File: src/rtl/mem_port_arbiter_pkg.sv
// Shared types and constants for the unified-memory port arbiter.
// FSM encoding, owner tags and default bus widths.
package mem_port_arbiter_pkg;

  localparam int unsigned DEF_ADDR_W = 16;
  localparam int unsigned DEF_DATA_W = 16;

  // Counter widths sized for the legal parameter ranges (MAX_WAIT<=15, RD_LAT<=4)
  localparam int unsigned CNT_W = 4;
  localparam int unsigned LAT_W = 3;

  typedef enum logic {
    ST_READY   = 1'b0,
    ST_RD_WAIT = 1'b1
  } state_t;

  localparam logic OWNER_CPU = 1'b0;
  localparam logic OWNER_LD  = 1'b1;

endpackage

File: src/rtl/mem_arb_starve_ctr.sv
// Saturating count of consecutive cycles the loader requested but was not granted.
// sat tells the arbiter the loader must win its next READY cycle.
module mem_arb_starve_ctr
  import mem_port_arbiter_pkg::*;
#(
  parameter int unsigned MAX_WAIT = 4
) (
  input  logic clk,
  input  logic rst,
  input  logic inc,
  input  logic clr,
  output logic sat
);

  logic [CNT_W-1:0] cnt;

  always_ff @(posedge clk) begin
    if (rst) begin
      cnt <= '0;
    end else if (clr) begin
      cnt <= '0;
    end else if (inc && !sat) begin
      cnt <= cnt + CNT_W'(1);
    end
  end

  assign sat = (cnt == CNT_W'(MAX_WAIT));

endmodule

File: src/rtl/mem_port_arbiter.sv
// Arbitrates the single-ported instruction/data memory between the CPU and the loader.
// CPU has fixed priority except when the starvation counter has saturated.
module mem_port_arbiter
  import mem_port_arbiter_pkg::*;
#(
  parameter int unsigned ADDR_W   = DEF_ADDR_W,
  parameter int unsigned DATA_W   = DEF_DATA_W,
  parameter int unsigned RD_LAT   = 2,
  parameter int unsigned MAX_WAIT = 4
) (
  input  logic              CLK,
  input  logic              Reset,
  input  logic              cpu_req,
  input  logic              cpu_we,
  input  logic [ADDR_W-1:0] cpu_addr,
  input  logic [DATA_W-1:0] cpu_wdata,
  output logic              cpu_gnt,
  output logic              cpu_rvalid,
  output logic [DATA_W-1:0] cpu_rdata,
  input  logic              ld_req,
  input  logic              ld_we,
  input  logic [ADDR_W-1:0] ld_addr,
  input  logic [DATA_W-1:0] ld_wdata,
  output logic              ld_gnt,
  output logic              ld_rvalid,
  output logic [DATA_W-1:0] ld_rdata,
  output logic              mem_en,
  output logic              mem_we,
  output logic [ADDR_W-1:0] mem_addr,
  output logic [DATA_W-1:0] mem_wdata,
  input  logic [DATA_W-1:0] mem_rdata,
  output logic              busy
);

  state_t           state;
  state_t           state_nxt;
  logic             owner;
  logic [LAT_W-1:0] lat_cnt;
  logic             cpu_win;
  logic             ld_win;
  logic             rd_issue;
  logic             starve_sat;

  mem_arb_starve_ctr #(
    .MAX_WAIT (MAX_WAIT)
  ) u_starve (
    .clk (CLK),
    .rst (Reset),
    .inc (ld_req && !ld_win),
    .clr (ld_win),
    .sat (starve_sat)
  );

  // Winner selection; grants are suppressed during reset and while a read is in flight
  always_comb begin
    ld_win  = 1'b0;
    cpu_win = 1'b0;
    if (!Reset && state == ST_READY) begin
      ld_win  = ld_req && (!cpu_req || starve_sat);
      cpu_win = cpu_req && !ld_win;
    end
  end

  assign rd_issue = (cpu_win && !cpu_we) || (ld_win && !ld_we);

  always_ff @(posedge CLK) begin
    if (Reset) begin
      state <= ST_READY;
    end else begin
      state <= state_nxt;
    end
  end

  always_comb begin
    state_nxt = state;
    case (state)
      ST_READY: begin
        if (rd_issue) state_nxt = ST_RD_WAIT;
      end
      ST_RD_WAIT: begin
        if (lat_cnt == LAT_W'(1)) state_nxt = ST_READY;
      end
      default: state_nxt = ST_READY;
    endcase
  end

  // Read bookkeeping: who owns the outstanding read and how long until its data lands
  always_ff @(posedge CLK) begin
    if (Reset) begin
      owner   <= OWNER_CPU;
      lat_cnt <= '0;
    end else if (rd_issue) begin
      owner   <= ld_win ? OWNER_LD : OWNER_CPU;
      lat_cnt <= LAT_W'(RD_LAT);
    end else if (state == ST_RD_WAIT) begin
      lat_cnt <= lat_cnt - LAT_W'(1);
    end
  end

  always_comb begin
    cpu_gnt    = cpu_win;
    ld_gnt     = ld_win;
    mem_en     = cpu_win || ld_win;
    mem_we     = 1'b0;
    mem_addr   = '0;
    mem_wdata  = '0;
    busy       = !Reset && (state == ST_RD_WAIT);
    cpu_rvalid = 1'b0;
    ld_rvalid  = 1'b0;
    if (cpu_win) begin
      mem_we    = cpu_we;
      mem_addr  = cpu_addr;
      mem_wdata = cpu_wdata;
    end else if (ld_win) begin
      mem_we    = ld_we;
      mem_addr  = ld_addr;
      mem_wdata = ld_wdata;
    end
    if (busy && lat_cnt == LAT_W'(1)) begin
      cpu_rvalid = (owner == OWNER_CPU);
      ld_rvalid  = (owner == OWNER_LD);
    end
  end

  assign cpu_rdata = mem_rdata;
  assign ld_rdata  = mem_rdata;

endmodule

File: config.mk
export PLATFORM = asap7
export DESIGN_NAME = mem_port_arbiter
export DESIGN_NICKNAME = d
export VERILOG_FILES = /design/src/rtl/mem_port_arbiter_pkg.sv /design/src/rtl/mem_arb_starve_ctr.sv /design/src/rtl/mem_port_arbiter.sv
export SDC_FILE = /design/constraint.sdc
export NUM_CORES = 1
export LEC_CHECK = 0
export BUFFER_PORTS_ARGS = -buffer_cell BUFx3_ASAP7_75t_R
export CAP_MARGIN = 10
export CORE_MARGIN = 2.5
export CORE_UTILIZATION = 39
export CORNER = WC
export CTS_CLUSTER_SIZE = 8
export DETAILED_ROUTE_END_ITERATION = 8
export PLACE_DENSITY = 0.88
export SLEW_MARGIN = 20
export SYNTH_ARGS = -nofsm -noshare
export SYNTH_HDL_FRONTEND = slang
export SYNTH_SLANG_ARGS = --single-unit
File: constraint.sdc
# times in ps, capacitances in fF
create_clock -name CLK -period 910 [get_ports CLK]
set_clock_uncertainty 10 [all_clocks]
set_input_delay 45.5 -clock CLK [delete_from_list [all_inputs] [get_ports CLK]]
set_output_delay 45.5 -clock CLK [all_outputs]
set_load 2 [all_outputs]
==> metrics.md, run 1 <==
| Metric | Value |
|---|---|
| Synthesized cell area | `17.28 um2` |
| Number of diodes | `0` |
| Total power | `slightly below 40 uW` |
| Status | `finished, final reports clean` |
| Leak Pwr | `356.8 nW` |
| Fin nets | `300` |
| Fin area | `24.45 um2` |
| Largest net degree at the start of global routing | `36` |
| # Max-Cap Violations | `0` |
| Total GRT Usage | `~5.4%` |
| Fin crit share | `around three fifths` |
| Startpoint Class | `flip-flop` |
| # IOs | `between 150 and 200` |
| Fin Hold WS | `2.487 ps` |
| PwrDens | `1590 nW/um2` |
| Clock sink count | `9` |
| Worst hold path startpoint | `Reset` |
| Die area | `135.8 um2` |
| Setup Fix Bufs, Post-CTS | `0` |
| Total CTS buffers | `3` |
| Wirelength per Cell | `~2.5 um` |
| CTS Buffer Depth | `2` |
| Placed Area | `24.16 um2` |
| Reg clk slew, reported paths | `roughly 28 ps` |
| Distinct cells, synth | `32` |
| Post-synth top area cell | `AO22x2` |
| Syn_area_per_cell | `0.1208 um2` |
| GPL Wtd Cong | `0.5180` |
| Synth Warn # | `1` |
| Share of cells above drive strength 1 | `75.12%` |
| Predominant post-synthesis flop cell | `DFFHQNx1` |
| Worst-Margin Slew | `181.9 ps` |
| Area Growth Syn to Fin | `41.52%` |
| Via count | `1692` |
| Hold Fails Final Rpt | `0` |
| Die width | `11.66 um` |
| Hold path endpoint | `lat_cnt[0]` |
| Detailed Route WL | `about 640 um` |
| Synth area leaders | `AO22x2 (24%), DFFHQNx1 (15%), BUFx2 (14%)` |
| Setup violators final | `0` |
| Std cell rows | `23` |
| Slew Limit Fails | `0` |
| Hold Crit Class | `in2reg` |
| Root Driver | `BUFx2` |
| DR pass1 iterations | `4` |
| CP max FO | `35` |
| Avg Vias per Cell | `approximately 6.5` |
| DRC | `0` |
| Crit end category | `output port` |
| Most frequent cell after synthesis | `BUFx2` |
| Fin Setup TNS | `0 ps` |
| Seq/Total Area, Yosys | `15.19%` |
| # hold bufs at CTS | `0` |
| Die height | `between 10 and 15 um` |
| Post-route ant nets | `0` |
| Min Tclk post-route | `about 560 ps` |
| Worst VDD drop | `~0.55 mV` |
| Max incr delay on CP | `approximately 130 ps` |
| Depth of the worst register-to-register path | `4` |
| Worst R2R Setup Slack | `549 ps` |
| Core area | `40.91 um2` |
| Type of the worst setup path | `reg2out` |
| Synth Instances | `143` |
| Slowest stage cell, crit path | `DFFHQNx1` |
| CP arrival | `505 ps` |
| Hpwl dp | `560.1 um` |
| CTS H-tree depth | `1` |
| Share of the synthesized area in the top cell type | `24.47%` |
| Slew headroom | `43.16%` |
| RSZ-0062 raised after global routing | `no` |
| Vias in the first global route | `1608` |
| Resized cells post-CTS | `0` |
| Hold Crit Depth | `2` |
| Syn_nets | `229` |
| Commonest cells post-synth | `BUFx2 (32), AO22x2 (29), INVx1 (11)` |
| First-pass GRT wire length | `914 um` |
| CTS tree | `done` |
| Fmax | `~1800 MHz` |
| Starting Density | `42.23%` |
| Iter 0 DRT Violations | `64` |
| Worst R2R Start | `state` |
| Grt ovf | `0` |
| Reg2Reg Capture Point | `owner` |
| FF+latch count, synth | `9` |
| Clock latency at the later pin of the worst-skew pair | `~59 ps` |
| Critical path data required time | `855 ps` |
| Share of flip-flops with an asynchronous set or reset | `0%` |
| Buffers on Ports | `108` |
| Crit-path cells | `INVx1 > OR3x1 > NOR2x2 > AO22x2 > BUFx3` |
[worst max-delay path by stage]
stage                    startpoint  cells past startpoint       endpoint
floorplan           u_starve.cnt[0]                      6   mem_addr[10]
global placement              state                      5   mem_wdata[1]
detailed placement            state                      5  mem_wdata[15]
CTS                           state                      5  mem_wdata[15]
global route                  state                      5  mem_wdata[15]
finish                        state                      5  mem_wdata[10]
[sequential cells by signal, summed over array words and instances (netlist names)]
signal / cells
owner: 1
lat_cnt: 3
u_starve.cnt: 4
state: 1
[area by class of cell]
| type | instances | area, um2 |
|---|---|---|
| fillers | 202 | 16.46 |
| multi-input cells | 80 | 10.21 |
| repair buffers | 108 | 9.448 |
| flip-flops and latches | 9 | 2.624 |
| well taps | 46 | 1.341 |
| inverters | 12 | 0.5395 |
| clock buffers | 4 | 0.2916 |
[power by group]
part           total, mW  switching, mW  leakage (nW)  internal, mW
registers         0.0116        0.00115          24.1        0.0104
logic             0.0205        0.00778           329        0.0124
clock network    0.00685        0.00340          3.77       0.00345
[critical path: cells and delay by family, from the launching register on]
family,cells,cell delay [ps]
flip-flops,1,128
AO/OA/AOI/OAI,1,69
AND/OR/NAND/NOR,2,155
buffers and inverters,2,86
[stage by stage]
stage | util [%] | setup slack, ps | instances
after detailed placement | 59.05 | 422.2 | 255
final | 59.76 | 349.6 | 259
after global placement | 59.05 | 428.8 | 255
after CTS | 59.76 | 350.5 | 259
after floorplan | - | 523.9 | 143
after global routing | 59.76 | 327.6 | 259
[per-layer routing]
metal | vias to the layer above | GRT usage (%) | routed length [um]
M1 | 633 | - | -
M2 | 809 | 9.446 | 204
M3 | 139 | 7.946 | 214
M4 | 84 | 4.439 | 108
M5 | 27 | 5.069 | 110
M6 | 0 | 0.5864 | 6
M7 | - | 0 | 0
[kinds of logic (layout without fill, tap and decap cells)]
| group | after synthesis | after routing | synth area share [%] |
|---|---|---|---|
| compound gates | 49 | 49 | 41.18 |
| xor+xnor | 2 | 2 | 1.857 |
| buf+inv | 54 | 124 | 25.74 |
| flops | 9 | 9 | 15.19 |
| simple gates | 29 | 29 | 16.03 |
[layout by cell type (no fill, tap or decap), types with 2 or more instances in the layout]
| cell type | synthesis | final |
|---|---|---|
| OA21x2 | 2 | 2 |
| OR3x1 | 6 | 6 |
| AO22x2 | 29 | 29 |
| XNOR2x2 | 2 | 2 |
| AND2x2 | 2 | 2 |
| OA31x2 | 3 | 3 |
| AND5x1 | 2 | 2 |
| AO22x1 | 5 | 5 |
| DFFHQNx1 | 9 | 9 |
| AOI211x1 | 2 | 2 |
| AO21x1 | 3 | 3 |
| OR2x2 | 4 | 4 |
| BUFx3 | 3 | 108 |
| BUFx2 | 32 | 4 |
| NOR2x1 | 3 | 3 |
| INVx1 | 11 | 11 |
| AND3x1 | 6 | 6 |
No activity file was read; power rests on OpenSTA's default activity.
==> run 2, diff against run 1 <==
CORE_UTILIZATION = 33   (was 39)
PLACE_DENSITY = 0.8   (was 0.88)
clock period = 500 ps   (was 910 ps; I/O delays follow)
==> run 2 against run 1 <==
Net effect:
- critical path depth is the same
- non-clock buffer count is 3 higher
- design area is 2.7% higher
- sequential cell count unchanged
- largest power group unchanged
==> metrics.md, run 2 (synthesis results as in run 1) <==
| Metric | Value |
|---|---|
| Status | `finished, final reports clean` |
| Type of the worst setup path | `reg2out` |
| Post-route ant nets | `0` |
| Total CTS buffers | `3` |
| Slew Limit Fails | `0` |
| Iter 0 DRT Violations | `43` |
| Setup violators final | `0` |
| # Max-Cap Violations | `0` |
| Die width | `12.24 um` |
| DRC | `0` |
| Commonest non-fill, non-tap cells in the layout | `BUFx3 (108), AO22x2 (29), INVx1 (11)` |
| DR pass1 iterations | `3` |
| DP Cell Count | `262` |
| Largest net degree at the start of global routing | `36` |
| Regs by FF count | `u_starve.cnt: 4 flops, lat_cnt: 3 flops` |
| CTS Buffer Depth | `2` |
| CP arrival | `roughly 440 ps` |
| Fin Setup TNS | `0 ps` |
| Grt ovf | `0` |
| Multi-input logic area | `10.47 um2` |
| Root Driver | `BUFx2` |
| CP max FO | `18` |
| Worst VDD drop | `0.6668 mV` |
| PwrDens | `between 2000 and 3000 nW/um2` |
| GPL Wtd Cong | `0.5252` |
| Via count | `between 1500 and 2000` |
| Clock sink count | `9` |
| Leak Pwr | `364.0 nW` |
| Hold Fails Final Rpt | `0` |
| Number of diodes | `0` |
| Largest register FFs | `4` |
| Fin nets | `between 300 and 400` |
| CTS tree | `done` |
| Slew headroom | `68.02%` |
| Area Growth Syn to Fin | `45.40%` |
| Clock latency at the later pin of the worst-skew pair | `58 ps` |
| First-pass GRT wire length | `934 um` |
| Avg Vias per Cell | `6.204` |
| Worst-Margin Slew | `102.3 ps` |
| CTS H-tree depth | `1` |
| Fin crit share | `95.11%` |
| Detailed Route WL | `678 um` |
| Critical path data required time | `465 ps` |
| Starting Density | `34.27%` |
| Non-Filler Instances | `270` |
| Filler cell count | `275` |
| Startpoint Class | `flip-flop` |
| Largest Register | `u_starve.cnt` |
| Commonest non-fill, non-tap cell in the layout | `BUFx3` |
| Share of cells above drive strength 1 | `approximately 76%` |
| Fmax | `2103 MHz` |
| Wirelength per Cell | `2.511 um` |
| Buffers on Ports | `108` |
| Crit end category | `output port` |
| Hold Crit Class | `in2reg` |
| Vias in the first global route | `1578` |
| Die height | `12.24 um` |
| Die area | `149.7 um2` |
| Core area | `about 50 um2` |
| Sequential cell area | `2.639 um2` |
| Total GRT Usage | `about 5%` |
| Std cell rows | `26` |
| # IOs | `157` |
| Hpwl dp | `561 um` |
| Reg clk slew, reported paths | `30 ps` |
| RSZ-0062 raised after global routing | `no` |
| Min Tclk post-route | `roughly 480 ps` |
[run 2: cell types whose count changed in the layout (fill, tap and decap cells not counted)]
cell / before / now
OA211x2: 1 / 2
NOR2x2: 1 / 2
DFFHQNx2: 0 / 1
BUFx2: 4 / 7
DFFHQNx1: 9 / 8
[run 2: path summary, 6_finish.rpt]
path / from / slack (ps) / endpoint / depth (start not counted)
min reg2reg: owner / 101 / owner / 2
min: Reset / 5 / lat_cnt[2] / 3
max: u_starve.cnt[0] / 24 / mem_wdata[0] / 5
max reg2reg: u_starve.cnt[1] / 155 / u_starve.cnt[3] / 4
[run 2: through the flow]
step	cell area [um2]	hold WS, ps	util (%)	setup WS (ps)	power, mW
after CTS	24.96	5.297	49.51	7.909	0.07147
after floorplan	17.28	32.57	-	134.4	0.04800
after global placement	24.41	40.06	48.41	63.67	0.05893
after detailed placement	24.41	40.06	48.41	57.08	0.05915
final	25.12	5.230	49.83	24.47	0.07135
after global routing	25.12	4.454	49.83	6.589	0.07415
[run 2: per-layer routing]
| layer | vias to the layer above | track usage [%] | wire length, um |
|---|---|---|---|
| M7 | - | 0 | 0 |
| M1 | 647 | - | - |
| M2 | 794 | 10.40 | 255 |
| M4 | 62 | 3.991 | 116 |
| M5 | 34 | 3.560 | 84 |
| M6 | 0 | 0.5776 | 7 |
| M3 | 138 | 6.956 | 215 |
[run 2: where the power goes]
group,internal [mW],leakage (nW),switching (mW)
registers,0.0189,24.6,0.00157
clock network,0.00629,3.77,0.00605
logic,0.0229,336,0.0153
total,0.0481,364,0.0229
[run 2: repair_timing]
item,in CTS,in global routing
cloned,1,1
setup buffers,0,0
setup endpoints to repair,33,34
endpoints found under the hold margin,3,0
pin swaps,0,1
resized for setup,0,2
hold buffers,2,0
[run 2: area by class of cell]
class | count | area share (%)
clock buffer | 4 | 1.161
inverter | 12 | 2.147
multi-input combinational | 82 | 41.67
sequential | 9 | 10.50
tap | 52 | 6.036
timing repair buffer | 111 | 38.48
[run 2: worst max-delay path, cell delays in order, from the launching register on]
cell and delay, ps:
DFFHQNx1 112, NAND2x2 25, OR3x1 59, OA211x2 88, AO22x1 60, BUFx3 33
==> run 3, diff against run 2 <==
CORE_ASPECT_RATIO = 1.1   (was unset)
HOLD_SLACK_MARGIN = 10.0   (was unset)
==> run 3 against run 2 <==
Net effect:
- non-clock buffer count rose by 2
- clock-buffer cell count stayed put
- via count grew 2.2%
- final cell count is 1.5% higher
- critical endpoint is now mem_wdata[12]
- largest cell class unchanged
- largest power group unchanged
==> metrics.md, run 3 (synthesis results as in run 1) <==
| Metric | Value |
|---|---|
| Status | `finished, final reports clean` |
| CP max FO | `18` |
| Worst VDD drop | `roughly 0.56 mV` |
| CTS Buffer Depth | `2` |
| Fin crit share | `95.56%` |
| CTS H-tree depth | `1` |
| Setup Fix Bufs, Post-CTS | `0` |
| Type of the worst setup path | `reg2out` |
| Commonest non-fill, non-tap cells in the layout | `BUFx3 (108), AO22x2 (29), INVx1 (11)` |
| Worst-Margin Slew | `107.9 ps` |
| Area Growth Syn to Fin | `46.50%` |
| # IOs | `roughly 160` |
| Slew headroom | `66.28%` |
| Post-route ant nets | `0` |
| Commonest non-fill, non-tap cell in the layout | `BUFx3` |
| Non-Filler Instances | `274` |
| Slew Limit Fails | `0` |
| # Max-Cap Violations | `0` |
| Clock sink count | `9` |
| Share of cells above drive strength 1 | `75.91%` |
| PwrDens | `2815 nW/um2` |
| Fin nets | `307` |
| Detailed Route WL | `702 um` |
| Multi-input logic area | `roughly 10 um2` |
| Hold path endpoint | `owner` |
| Startpoint Class | `flip-flop` |
| Clock latency at the later pin of the worst-skew pair | `roughly 57 ps` |
| Filler cell count | `271` |
| Crit end category | `output port` |
| Core area | `49.99 um2` |
| M2 Wirelength | `229 um` |
| First-pass GRT wire length | `around 960 um` |
| Wirelength per Cell | `2.562 um` |
| Sequential cell area | `2.624 um2` |
| DRC | `0` |
| Total GRT Usage | `5.171%` |
| Worst R2R Start | `u_starve.cnt[1]` |
| Hold Crit Class | `in2reg` |
| Worst hold path startpoint | `ld_we` |
| GPL Wtd Cong | `roughly 0.53` |
| Hold Fails Final Rpt | `0` |
| Root Driver | `BUFx2` |
| Std cell rows | `27` |
| RSZ-0062 raised after global routing | `no` |
| Iter 0 DRT Violations | `33` |
| CTS tree | `done` |
| Total CTS buffers | `3` |
| Hpwl dp | `578.9 um` |
| Fin area | `between 20 and 30 um2` |
| Die area | `149.8 um2` |
| Starting Density | `between 30% and 40%` |
| Buffers on Ports | `108` |
| Die height | `12.59 um` |
| Min Tclk post-route | `477.8 ps` |
| CP arrival | `between 400 and 500 ps` |
| Setup violators final | `0` |
| Depth of the worst register-to-register path | `4` |
| Largest net degree at the start of global routing | `36` |
| DR pass1 iterations | `2` |
| M4 routed WL | `135 um` |
| Fin Setup TNS | `0 ps` |
| Die width | `11.90 um` |
| Via count | `1712` |
| Reg clk slew, reported paths | `28 ps` |
| Largest register FFs | `4` |
| Critical path data required time | `465 ps` |
| Grt ovf | `0` |
| DP Cell Count | `~260` |
| Avg Vias per Cell | `6.248` |
| Placed Area | `about 24 um2` |
| Leak Pwr | `365.4 nW` |
| Regs by FF count | `u_starve.cnt: 4 flops, lat_cnt: 3 flops` |
| Worst R2R Setup Slack | `152 ps` |
| Routed M3 length | `228 um` |
| Number of diodes | `0` |
| Fmax | `2093 MHz` |
| Vias in the first global route | `1632` |
| Hold Crit Depth | `4` |
| Largest Register | `u_starve.cnt` |
| Total power | `71.24 uW` |
| Reg2Reg Capture Point | `u_starve.cnt[3]` |
-- run 3: cell types whose count changed in the layout (fill, tap and decap cells not counted) --
cell      before  now
BUFx2          7    9
DFFHQNx2       1    0
DFFHQNx1       8    9
-- run 3: area by class of cell --
class / count / area share (%)
Clock buffer: 4 / 1.152
Inverter: 12 / 2.131
Multi-Input combinational cell: 82 / 41.36
Sequential cell: 9 / 10.37
Tap cell: 54 / 6.221
Timing Repair Buffer: 113 / 38.77
-- run 3: per-layer routing --
metal  GRT usage, %  vias to the layer above  share of wire (%)
M1                -                      651                  -
M2            9.537                      804                 33
M3            7.543                      141                 32
M4            4.347                       89                 19
M5            4.466                       27                 15
M6           0.4616                        0               0.57
M7                0                        -                  0
-- run 3: power breakdown --
group | internal [mW] | switching, mW
combinational | 0.0230 | 0.0153
clock | 0.00628 | 0.00579
sequential | 0.0189 | 0.00156
-- run 3: worst max-delay path, stage by stage, from the launching register on --
cell      delay [ps]
DFFHQNx1         121
NAND2x2           27
OR3x1             57
OA211x2           86
AO22x2            58
BUFx3             31
-- run 3: how the worst max path moves through the flow --
stage / start / to / slack (ps) / depth (start not counted)
3_3_place_gp: u_starve.cnt[1] / mem_wdata[10] / 65 / 5
6_report: u_starve.cnt[1] / mem_wdata[12] / 22 / 5
4_1_cts: u_starve.cnt[1] / mem_we / 13 / 5
5_1_grt: u_starve.cnt[1] / mem_wdata[1] / 7 / 5
2_1_floorplan: u_starve.cnt[0] / mem_addr[10] / 134 / 6
3_5_place_dp: u_starve.cnt[1] / mem_we / 61 / 5
-- run 3: through the flow --
| stage | util [%] | setup slack, ps | hold slack, ps |
|---|---|---|---|
| floorplan | - | 134.4 | 32.57 |
| global placement | 48.94 | 65.19 | 40.06 |
| detailed placement | 48.94 | 60.87 | 40.06 |
| CTS | 50.34 | 12.92 | 16.20 |
| global route | 50.63 | 6.921 | 16.24 |
| finish | 50.63 | 22.21 | 17.28 |
-- run 3: timing repair --
item                                    in CTS  in global routing
pin swaps                                    0                  0
resized for setup                            0                  1
endpoints found under the setup margin      33                 34
hold buffers                                 4                  0
hold endpoints to repair                     4                  0
gates cloned                                 1                  1
